<file path="config.mk">
export PLATFORM = ihp-sg13g2
export DESIGN_NAME = pattern_tx
export DESIGN_NICKNAME = d
export VERILOG_FILES = /design/src/rtl/pattern_tx.sv
export SDC_FILE = /design/constraint.sdc
export NUM_CORES = 1
export LEC_CHECK = 0
export BUFFER_PORTS_ARGS = -buffer_cell sg13g2_buf_4
export CAP_MARGIN = 20
export CORE_MARGIN = 35
export CORE_UTILIZATION = 40
export DETAILED_ROUTE_END_ITERATION = 10
export GPL_ROUTABILITY_DRIVEN = 0
export PLACE_DENSITY = 0.59
export SYNTH_ARGS = -nofsm -noshare
export SYNTH_HDL_FRONTEND = slang
export SYNTH_SLANG_ARGS = --single-unit
export TNS_END_PERCENT = 1
</file>
<file path="constraint.sdc">
create_clock -name clk -period 1.15 [get_ports clk]
set_input_delay 0 -clock clk [delete_from_list [all_inputs] [get_ports clk]]
set_output_delay 0 -clock clk [all_outputs]
set_load 0.05 [all_outputs]
</file>
<file path="src/rtl/pattern_tx.sv">
// Serial pattern transmitter: shifts a latched W-bit pattern out MSB-first, repeating it
// a programmable number of times with an optional one-cycle idle gap between repeats.
// Reports progress through busy and a one-cycle done pulse after the final bit.
module pattern_tx #(
  parameter int unsigned W     = 4,
  parameter int unsigned CNT_W = 4
) (
  input  logic             clk,
  input  logic             rst,
  input  logic             start,
  input  logic [W-1:0]     pattern,
  input  logic [CNT_W-1:0] repeat_n,
  input  logic             gap_en,
  output logic             out,
  output logic             out_valid,
  output logic             busy,
  output logic             done
);

  localparam int unsigned BitW = $clog2(W);
  localparam logic [BitW-1:0] BitsMax = BitW'(W - 1);

  typedef enum logic [1:0] {
    StIdle,
    StSend,
    StGap
  } state_e;

  state_e           state_q, state_d;
  logic [W-1:0]     shreg_q, shreg_d;
  logic [W-1:0]     save_q, save_d;
  logic [BitW-1:0]  bits_q, bits_d;
  logic [CNT_W-1:0] reps_q, reps_d;
  logic             gap_q, gap_d;
  logic             out_q, out_d;
  logic             valid_q, valid_d;
  logic             busy_q, busy_d;
  logic             done_q, done_d;

  // Next-state and registered-output decode; every output defaults to its idle value.
  always_comb begin
    state_d = state_q;
    shreg_d = shreg_q;
    save_d  = save_q;
    bits_d  = bits_q;
    reps_d  = reps_q;
    gap_d   = gap_q;
    out_d   = 1'b0;
    valid_d = 1'b0;
    busy_d  = 1'b0;
    done_d  = 1'b0;

    unique case (state_q)
      StIdle: begin
        if (start) begin
          if (repeat_n == '0) begin
            // Empty burst: acknowledge immediately, send nothing.
            done_d = 1'b1;
          end else begin
            // First bit leaves on the same edge that accepts the request.
            out_d   = pattern[W-1];
            valid_d = 1'b1;
            busy_d  = 1'b1;
            shreg_d = pattern << 1;
            save_d  = pattern;
            bits_d  = BitsMax;
            reps_d  = repeat_n;
            gap_d   = gap_en;
            state_d = StSend;
          end
        end
      end

      StSend: begin
        busy_d = 1'b1;
        if (bits_q != '0) begin
          out_d   = shreg_q[W-1];
          valid_d = 1'b1;
          shreg_d = shreg_q << 1;
          bits_d  = bits_q - 1'b1;
        end else if (reps_q > CNT_W'(1)) begin
          reps_d = reps_q - CNT_W'(1);
          if (gap_q) begin
            state_d = StGap;
          end else begin
            // Reload on this edge so repeats run back-to-back.
            out_d   = save_q[W-1];
            valid_d = 1'b1;
            shreg_d = save_q << 1;
            bits_d  = BitsMax;
          end
        end else begin
          busy_d  = 1'b0;
          done_d  = 1'b1;
          state_d = StIdle;
        end
      end

      StGap: begin
        out_d   = save_q[W-1];
        valid_d = 1'b1;
        busy_d  = 1'b1;
        shreg_d = save_q << 1;
        bits_d  = BitsMax;
        state_d = StSend;
      end

      default: state_d = StIdle;
    endcase
  end

  // State and output registers, cleared asynchronously.
  always_ff @(posedge clk or negedge rst) begin
    if (!rst) begin
      state_q <= StIdle;
      shreg_q <= '0;
      save_q  <= '0;
      bits_q  <= '0;
      reps_q  <= '0;
      gap_q   <= 1'b0;
      out_q   <= 1'b0;
      valid_q <= 1'b0;
      busy_q  <= 1'b0;
      done_q  <= 1'b0;
    end else begin
      state_q <= state_d;
      shreg_q <= shreg_d;
      save_q  <= save_d;
      bits_q  <= bits_d;
      reps_q  <= reps_d;
      gap_q   <= gap_d;
      out_q   <= out_d;
      valid_q <= valid_d;
      busy_q  <= busy_d;
      done_q  <= done_d;
    end
  end

  assign out       = out_q;
  assign out_valid = valid_q;
  assign busy      = busy_q;
  assign done      = done_q;

endmodule

</file>
<file path="ihp-sg13g2_excerpts/config.mk">
# Excerpt of ihp-sg13g2/config.mk
# A value set with ?= is a default, which the design's own settings replace.
export DONT_USE_CELLS += \
sg13g2_lgcp_1 \
sg13g2_sighold \
sg13g2_slgcp_1 \
sg13g2_dfrbp_2
export CORE_MARGIN ?= 17.5
export PLACE_DENSITY ?= 0.65
export MIN_ROUTING_LAYER    ?= Metal2
export MAX_ROUTING_LAYER    ?= Metal5
</file>
<file path="ihp-sg13g2_excerpts/tech.lef">
# Excerpt of ihp-sg13g2/lef/sg13g2_tech.lef
LAYER Metal1
  TYPE ROUTING ;
  DIRECTION HORIZONTAL ;
  PITCH 0.42 ;
  WIDTH 0.16 ;
END Metal1
LAYER Metal2
  TYPE ROUTING ;
  DIRECTION VERTICAL ;
  PITCH 0.48 ;
  WIDTH 0.20 ;
END Metal2
LAYER Metal3
  TYPE ROUTING ;
  DIRECTION HORIZONTAL ;
  PITCH 0.42 ;
  WIDTH 0.20 ;
END Metal3
LAYER Metal4
  TYPE ROUTING ;
  DIRECTION VERTICAL ;
  PITCH 0.48 ;
  WIDTH 0.20 ;
END Metal4
LAYER Metal5
  TYPE ROUTING ;
  DIRECTION HORIZONTAL ;
  PITCH 0.42 ;
  WIDTH 0.20 ;
END Metal5
# Excerpt of ihp-sg13g2/lef/sg13g2_stdcell.lef
SITE CoreSite
  CLASS CORE ;
  SIZE 0.48 BY 3.78 ;
END CoreSite
</file>
<file path="ihp-sg13g2_excerpts/setRC.tcl">
# Excerpt of ihp-sg13g2/setRC.tcl
# Resistance in kohm and capacitance in pF, per um of wire. Final timing uses extracted values instead.
set_layer_rc -layer Metal2 -resistance 2.53519E-03 -capacitance 1.69121E-04
set_layer_rc -layer Metal3 -resistance 1.54329E-03 -capacitance 1.82832E-04
set_layer_rc -layer Metal4 -resistance 6.31424E-04 -capacitance 1.66454E-04
set_layer_rc -layer Metal5 -resistance 6.84051E-04 -capacitance 8.57431E-05
set_wire_rc -signal -resistance 2.07259E-03 -capacitance 1.73072E-04
set_wire_rc -clock -resistance 2.48603E-03 -capacitance 1.44812E-04
</file>
<file path="ihp-sg13g2_excerpts/cells.lib">
/* Parts of the Liberty data used for synthesis and timing (excerpt, values as in the source).
   Cells: for some kinds of gate, the type with the most total area after synthesis (run 1). It also
   covers part of the worst setup path after layout (run 1). Some of that path's arcs have their
   delay table, in full. Where several tables fit an arc's edges, the slowest sets its delay; tables
   that set no delay on this path are left out. The other tables are samples, cut to their first
   index points. Other cells, attributes and tables are omitted. */
/* ihp-sg13g2/lib/sg13g2_stdcell_typ_1p20V_25C.lib */
library (sg13g2_stdcell_typ_1p20V_25C) {
  delay_model : table_lookup;
  capacitive_load_unit (1,pf);
  leakage_power_unit : "1pW";
  time_unit : "1ns";
  voltage_unit : "1V";
  nom_temperature : 25;
  nom_voltage : 1.2;
  operating_conditions (sg13g2_stdcell_typ_1p20V_25C) {
    process : 1;
    temperature : 25;
    voltage : 1.2;
  }
  lu_table_template (TIMING_DELAY_7x7ds1) {
    variable_1 : input_net_transition;
    variable_2 : total_output_net_capacitance;
  }
  power_lut_template (passive_POWER_7x1ds1) {
    variable_1 : input_transition_time;
  }
  cell (sg13g2_dfrbpq_1) {
    area : 48.9888;
    cell_leakage_power : 510.516;
    pin (Q) {
      direction : "output";
      function : "IQ";
      max_capacitance : 0.3;
    }
    pin (CLK) {
      direction : "input";
      capacitance : 0.00276968;
      internal_power () {
        rise_power (passive_POWER_7x1ds1) {
          index_1 ("0.0186, 0.0966");
          values ( \
            "0.0110468, 0.0106605" \
          );
        }
      }
    }
    pin (D) {
      direction : "input";
      capacitance : 0.00141962;
    }
    pin (RESET_B) {
      direction : "input";
      capacitance : 0.00508666;
    }
    ff (IQ,IQN) {
      clear : "RESET_B'";
      clocked_on : "CLK";
      next_state : "D";
    }
  }
  cell (sg13g2_dfrbpq_2) {
    area : 50.8032;
    pin (Q) {
      direction : "output";
      function : "IQ";
      max_capacitance : 0.6;
      timing () {
        related_pin : "CLK";
        timing_sense : non_unate;
        timing_type : rising_edge;
        cell_rise (TIMING_DELAY_7x7ds1) {
          index_1 ("0.0186, 0.0966, 0.174, 0.3294, 0.6408, 1.263, 2.5074");
          index_2 ("0.001, 0.0468, 0.078, 0.1296, 0.216, 0.36, 0.6");
          values ( \
            "0.167479, 0.239245, 0.282804, 0.354412, 0.474129, 0.673521, 1.006", \
            "0.205028, 0.276785, 0.320311, 0.392013, 0.511729, 0.711206, 1.04357", \
            "0.230715, 0.302456, 0.345941, 0.417511, 0.537241, 0.736556, 1.0695", \
            "0.269105, 0.340814, 0.384362, 0.455974, 0.575667, 0.774967, 1.10725", \
            "0.3243, 0.396061, 0.439583, 0.511148, 0.630938, 0.830225, 1.16242", \
            "0.400433, 0.47233, 0.515871, 0.587529, 0.707205, 0.906748, 1.23883", \
            "0.502744, 0.575123, 0.618683, 0.690349, 0.810033, 1.00941, 1.34157" \
          );
        }
      }
    }
    pin (CLK) {
      direction : "input";
      capacitance : 0.00277906;
    }
    pin (D) {
      direction : "input";
      capacitance : 0.00142328;
    }
    pin (RESET_B) {
      direction : "input";
      capacitance : 0.00513072;
    }
    ff (IQ,IQN) {
      clear : "RESET_B'";
      clocked_on : "CLK";
      next_state : "D";
    }
  }
  cell (sg13g2_mux2_1) {
    area : 18.144;
    cell_leakage_power : 246.339;
    pin (X) {
      direction : "output";
      function : "(!S*A0)+(S*A1)";
      max_capacitance : 0.3;
      timing () {
        related_pin : "S";
        timing_sense : negative_unate;
        timing_type : combinational;
        when : "(A0 * !A1)";
        cell_rise (TIMING_DELAY_7x7ds1) {
          index_1 ("0.0186, 0.0966, 0.174, 0.3294, 0.6408, 1.263, 2.5074");
          index_2 ("0.001, 0.0234, 0.039, 0.0648, 0.108, 0.18, 0.3");
          values ( \
            "0.115562, 0.184804, 0.228487, 0.300162, 0.420002, 0.619189, 0.950864", \
            "0.148863, 0.218209, 0.261906, 0.333675, 0.453421, 0.652689, 0.984593", \
            "0.169573, 0.238893, 0.282511, 0.354227, 0.473924, 0.673092, 1.00505", \
            "0.198968, 0.268352, 0.312032, 0.383808, 0.503451, 0.702602, 1.03451", \
            "0.239616, 0.309238, 0.352924, 0.424786, 0.544443, 0.743686, 1.07545", \
            "0.291374, 0.361519, 0.405289, 0.477068, 0.596893, 0.796155, 1.12786", \
            "0.354329, 0.426147, 0.46997, 0.541779, 0.661602, 0.861093, 1.19323" \
          );
        }
      }
    }
    pin (A0) {
      direction : "input";
      capacitance : 0.00278055;
    }
    pin (A1) {
      direction : "input";
      capacitance : 0.00288461;
    }
    pin (S) {
      direction : "input";
      capacitance : 0.00505031;
    }
  }
  cell (sg13g2_o21ai_1) {
    area : 9.072;
    cell_leakage_power : 126.64;
    pin (Y) {
      direction : "output";
      function : "!((A1+A2)*B1)";
      max_capacitance : 0.3;
    }
    pin (A1) {
      direction : "input";
      capacitance : 0.00337155;
    }
    pin (A2) {
      direction : "input";
      capacitance : 0.0033406;
    }
    pin (B1) {
      direction : "input";
      capacitance : 0.00320963;
    }
  }
}
</file>
# The excerpt's cells in the synthesized netlist (run 1)

Instances and area:

| cell             | number | total area (um2) |
|---|---|---|
| dfrbpq_1         | 20     | 979.8 |
| mux2_1           | 9      | 163.3 |
| o21ai_1          | 15     | 136.1 |
| other types (22) | 64     | 638.4 |
| all cells        | 108    | 1,917.6 |

# Worst setup path after layout (run 1), arc by arc

With extracted wires. A load is pins plus wire; the timer also models wire resistance, so a delay can differ from the table's value at that load.

Path type: flip-flop to flip-flop
Clock arrival at the launching flip-flop: 0.1836 ns

Arc by arc:

| cell     | arc      | transitions  | input wire delay (ns) | slew at the input (ns) | fanout | load (pF) | arc delay (ns) | output arrival (ns) |
|---|---|---|---|---|---|---|---|---|
| dfrbpq_2 | CLK -> Q | rise -> rise | 0.0000                | 0.0552                 | 8      | 0.0325    | 0.2343         | 0.4179 |
| buf_1    | A -> X   | rise -> rise | 0.0001                | 0.0765                 | 5      | 0.0207    | 0.1323         | 0.5503 |
| nand2b_1 | A_N -> Y | rise -> rise | 0.0002                | 0.0921                 | 1      | 0.0046    | 0.0941         | 0.6446 |
| o21ai_1  | B1 -> Y  | rise -> fall | 0.0000                | 0.0426                 | 2      | 0.0108    | 0.0811         | 0.7257 |
| nor3_2   | A -> Y   | fall -> rise | 0.0001                | 0.0836                 | 3      | 0.0160    | 0.1584         | 0.8842 |
| inv_2    | A -> Y   | rise -> fall | 0.0001                | 0.1353                 | 5      | 0.0235    | 0.0854         | 0.9696 |
| mux2_1   | S -> X   | fall -> rise | 0.0002                | 0.0640                 | 1      | 0.0040    | 0.1443         | 1.1142 |

Arrival time: 1.1142 ns
Data required time: 1.2166 ns
Slack: 0.1023 ns

==> results_dict.tcl, run 1 <==
set metrics [dict create \
    status "complete, no violations" \
    ios 16 \
    dr.pass1.iters 4 \
    yosysUniqueCellTypes 25 \
    cts_tree "done" \
    die_area_mm2 0.0194 \
    antenna_found_initial 0 \
    antennaDiodeCount 0 \
    power_switching_mw 0.824 \
    total_power_mw 2.78 \
    setup_tns_ns 0 \
    avgSynthCellArea_um2 17.8 \
    p_leak_nw 145 \
    drt-initial-drc-count 35 \
    power_frac_comb_pct 37.1 \
    synth_top_area_share_pct 51.1 \
    crit_fanout 8 \
    syn_to_final_growth_pct 23.2 \
    tightest_slew_ns 0.238 \
    dpl-instance-area_mm2 0.00219 \
    drv_fanout 0 \
    hold_violations 0 \
    die_w_um 139 \
    postRouteAntennaNets 0 \
    netlist_top_cells_area "dfrbpq_1 51%, mux2_1 8.5%, o21ai_1 7.1%, nor4_2 3.4%, a22oi_1 3.4%" \
    p_clk_share_pct 8.2 \
    synth_nets 120 \
    slew_headroom_pct 90.5 \
    ys_ff_latch 20 \
    drc 0 \
    p_int_mw 1.96 \
    grt_pass1_wl_um 5420 \
    max_cap_violations 0 \
    synth_warnings 1 \
    stdcell_count 146 \
    netlist_area_mm2 0.00192 \
    yosysTopAreaCell "dfrbpq_1" \
    setup_viol 0 \
    cts_buffers 5 \
    crit_arrival_ns 1.11 \
    layout_min_cycle_time_ns 1.05 \
    avgRoutedWirePerCell_um 23.9 \
    grt_pass1_vias 896 \
    vias 882 \
    skew_ns 0.00998 \
    rows 17 \
    drive_gt1_share_pct 21.9 \
    clock_sinks 20 \
    timing.fmax_mhz 954 \
    min_path_type "in -> reg" \
    initial_core_util_pct 43.2 \
    rsz0062_at_grt "false" \
    coreArea_mm2 0.00444 \
    synthFlopType "dfrbpq_1" \
    vias_per_cell 6.04 \
    grt_overflow 0 \
    track_usage_pct 2.47 \
    routed_wl_um 3490 \
    num-nets-final 160 \
    cp_data_required_time_ns 1.22 \
    ir_worst_vdd_uv 7410 \
    dp_hpwl_um 2820 \
    well_tap_count 0 \
    htreeDepth 2 \
    yosysSeqAreaShare_pct 51.1 \
    syn-instance-count 108 \
    clk_path_buf_depth 2 \
    grt_max_degree 9 \
    root_buffer "buf_2" \
    port_buffers 15 \
    p_per_area_mw_per_mm2 1180 \
    dp_cells 132 \
    die_h_um 139 \
    crit_type "reg -> reg" \
    setup.worst_path.end_class "flop" \
    yosysMostFrequentCell "dfrbpq_1" \
    swShare_pct 29.6 \
    seq_power_share_pct 54.7 \
    final.period_utilization_pct 91.1 \
    clk_pin_slew_ns 0.06 \
    slew_violations 0 \
    clock_latency_ns 0.19 \
    netlist_top_cells_count "20 x dfrbpq_1, 15 x o21ai_1, 11 x inv_1" \
    final_cell_area_mm2 0.00236 \
    start_kind "flop" \
]
[flip-flops by register name (all words and copies together), names as in the netlist]
| signal | count |
|---|---|
| busy | 1 |
| bits_q | 2 |
| state_q | 2 |
| out_valid | 1 |
| done | 1 |
| shreg_q | 3 |
| out | 1 |
| save_q | 4 |
| gap_q | 1 |
| reps_q | 4 |
[power groups by stage]
stage	sequential (mW)	combinational (mW)	clock, mW
floorplan	1.57	0.693	0
global placement	1.54	0.992	0
detailed placement	1.54	0.999	0
CTS	1.53	1.01	0.240
global route	1.55	1.13	0.264
finish	1.52	1.03	0.229
[metal layers]
layer   track usage [%]  share of wire (%)  up-vias  routed length (um)
Metal3             4.64                 50       10                1730
Metal2             5.31                 49      396                1710
Metal1                -                  -      476                   -
Metal4                0                1.2        0                  42
Metal5                0                  0        -                   0
[per-stage QoR]
| stage | hold slack [ns] | setup WS (ns) | utilization, % |
|---|---|---|---|
| after global placement | 0.175 | 0.119 | 49.2 |
| after detailed placement | 0.180 | 0.0856 | 49.2 |
| after CTS | 0.0000938 | 0.0617 | 51.7 |
| after global routing | 0.0344 | 0.0302 | 53.2 |
| final | 0.0345 | 0.102 | 53.2 |
| after floorplan | 0.0956 | 0.191 | - |
[final timing paths]
check	from	to	slack, ns	cells past startpoint
hold reg to reg	gap_q	state_q[1]	0.31	1
hold / removal	repeat_n[0]	reps_q[0]	0.03	3
setup reg to reg	state_q[0]	shreg_q[3]	0.10	6
setup / recovery	state_q[0]	shreg_q[3]	0.10	6
min in group asynchronous	rst	save_q[2]	0.38	2
max in group asynchronous	rst	reps_q[0]	0.46	3
[worst max-delay path: stages (launching register included)]
cell and delay [ns]:
dfrbpq_2 0.23, buf_1 0.13, nand2b_1 0.09, o21ai_1 0.08
nor3_2 0.16, inv_2 0.09, mux2_1 0.14
[final cells by class]
type	instances	area [um^2]
Timing Repair Buffer	37	445
Multi-Input combinational cell	72	824
Inverter	12	67.1
Fill cell	247	2080
Clock buffer	5	45.4
Sequential cell	20	982
[placed cells by master, fill, tap and decap left out, drive strengths merged, types with 3 or more instances in the layout]
cell type    Yosys  layout
nor2b            3       3
a22oi            6       6
o21ai           15      15
nor4             3       3
dlygate4sd3      0       7
a221oi           3       3
nor3             5       5
nand2            4       4
and2             3       3
mux2             9       9
a21oi            4       4
inv             12      12
nand3            4       4
nor2             4       4
nand2b           4       4
buf              4      35
dfrbpq          20      20
[cells by family (layout without fill, tap and decap cells)]
kind of cell / after synthesis / count (layout) / synth area share (%)
compound gates: 28 / 28 / 14.7
simple gates: 35 / 35 / 19.8
mux: 9 / 9 / 8.52
flops: 20 / 20 / 51.1
buf+inv: 16 / 54 / 5.96
[what timing repair did]
action / CTS / global route
hold endpoints to repair: 4 / 4
resized for setup: 0 / 1
hold buffers: 4 / 3
setup endpoints to repair: 0 / 7
setup buffers: 0 / 2
No activity file was read; power rests on OpenSTA's default activity.
==> run 2, diff against run 1 <==
==> constraint.sdc (replaced) <==
create_clock -name clk -period 1.3 [get_ports clk]
set_input_delay 0 -clock clk [delete_from_list [all_inputs] [get_ports clk]]
set_output_delay 0 -clock clk [all_outputs]
set_load 0.02 [all_outputs]
==> results_dict.tcl, run 2 (synthesized netlist as in run 1, its figures left out) <==
set metrics [dict create \
    dp_slack_ns 0.191 \
    final.period_utilization_pct 85.4 \
    cp_data_required_time_ns 1.38 \
    layout_common_cells "20 x dfrbpq_1, 15 x o21ai_1, 15 x buf_4" \
    drc 0 \
    dpl-instance-area_mm2 0.00216 \
    antenna_found_initial 0 \
    grt_overflow 0 \
    max_cap_violations 0 \
    port_buffers 15 \
    status "complete, no violations" \
    final_common_cell "dfrbpq_1" \
    timing.fmax_mhz 901 \
    setup_tns_ns 0 \
    hold_violations 0 \
    drv_fanout 0 \
    drive_gt1_share_pct 20.6 \
    antennaDiodeCount 0 \
    clock_latency_ns 0.19 \
    vias 844 \
    fill_cells 245 \
    setup.worst_path.end_class "flop" \
    cts_buffers 5 \
    start_kind "flop" \
    htreeDepth 2 \
    rsz0062_at_grt "false" \
    finalWorstSetupSlack_ns 0.190 \
    clk_pin_slew_ns 0.06 \
    min_path_type "in -> reg" \
    reg2regPathDepth 4 \
    postRouteAntennaNets 0 \
    root_buffer "buf_2" \
    stdcell_count 141 \
    p_per_area_mw_per_mm2 1020 \
    dr.pass1.iters 4 \
    skew_ns 0.00439 \
    final_cell_area_mm2 0.00232 \
    layout_min_cycle_time_ns 1.11 \
    crit_type "reg -> reg" \
    vias_per_cell 5.99 \
    num-nets-final 155 \
    clk_path_buf_depth 2 \
    total_power_mw 2.37 \
    grt_pass1_vias 878 \
    syn_to_final_growth_pct 21.0 \
    die_w_um 139 \
    routed_wl_um 3380 \
    initial_core_util_pct 43.2 \
    avgRoutedWirePerCell_um 23.9 \
    slew_headroom_pct 90.7 \
    coreArea_mm2 0.00444 \
    rows 17 \
    min_path_cells 3 \
    drt-initial-drc-count 29 \
    top_regs "reps_q: 4 flops, save_q: 4 flops, shreg_q: 3 flops" \
    crit_arrival_ns 1.19 \
    setup_viol 0 \
    dp_hpwl_um 2720 \
    tightest_slew_ns 0.233 \
    crit_fanout 8 \
    well_tap_count 0 \
    grt_max_degree 9 \
    dp_cells 129 \
    ios 16 \
    postCtsSetupRepairBufs 0 \
    cts_tree "done" \
    die_h_um 139 \
    ir_worst_vdd_uv 6360 \
    slew_violations 0 \
    die_area_mm2 0.0194 \
    track_usage_pct 2.40 \
    p_leak_nw 148 \
    grt_pass1_wl_um 5110 \
    clock_sinks 20 \
]
[run 2: cell count changes in the layout (fill, tap and decap cells not counted), sizes merged]
cell	previous run	this run
buf	35	30
[run 2: routing by layer]
layer / wire length (um) / track usage (%) / up-vias / part of all wire [%]
Metal1: - / - / 463 / -
Metal2: 1670 / 5.10 / 371 / 50
Metal3: 1640 / 4.55 / 10 / 49
Metal4: 59 / 0 / 0 / 1.7
Metal5: 0 / 0 / - / 0
[run 2: layout make-up]
cell class,instances,area [um^2],area share (%)
flip-flops and latches,20,980,42.2
multi-input cells,72,824,35.5
repair buffers,32,405,17.4
inverters,12,67.1,2.89
clock buffers,5,45.4,1.95
[run 2: repair_timing]
| action | CTS | global route |
|---|---|---|
| gates resized for setup | 0 | 0 |
| hold buffers | 4 | 3 |
| hold endpoints to repair | 4 | 7 |
| setup endpoints to repair | 0 | 0 |
[run 2: stage by stage]
step           hold WS [ns]  util, %
3_3_place_gp          0.176     48.7
6_report             0.0365     52.2
2_1_floorplan        0.0956        -
5_1_grt              0.0421     52.2
3_5_place_dp          0.174     48.7
4_1_cts           0.0000846     51.1
[run 2: worst max-delay path: stages (launching register included)]
cell	delay, ns
dfrbpq_1	0.24
buf_1	0.13
nor4_2	0.21
buf_1	0.23
mux2_1	0.20
[run 2: worst paths after layout]
| check | from | end | slack, ns |
|---|---|---|---|
| max reg2reg | state_q[0] | save_q[3] | 0.19 |
| max | state_q[0] | save_q[3] | 0.19 |
| max in group asynchronous | rst | reps_q[2] | 0.63 |
| min reg2reg | gap_q | state_q[1] | 0.32 |
| min in group asynchronous | rst | save_q[1] | 0.38 |
| min | repeat_n[0] | reps_q[0] | 0.04 |
[run 2: where the power goes]
group          internal (mW)  switching [mW]
logic                  0.418           0.412
clock network         0.0764           0.123
registers               1.21           0.134
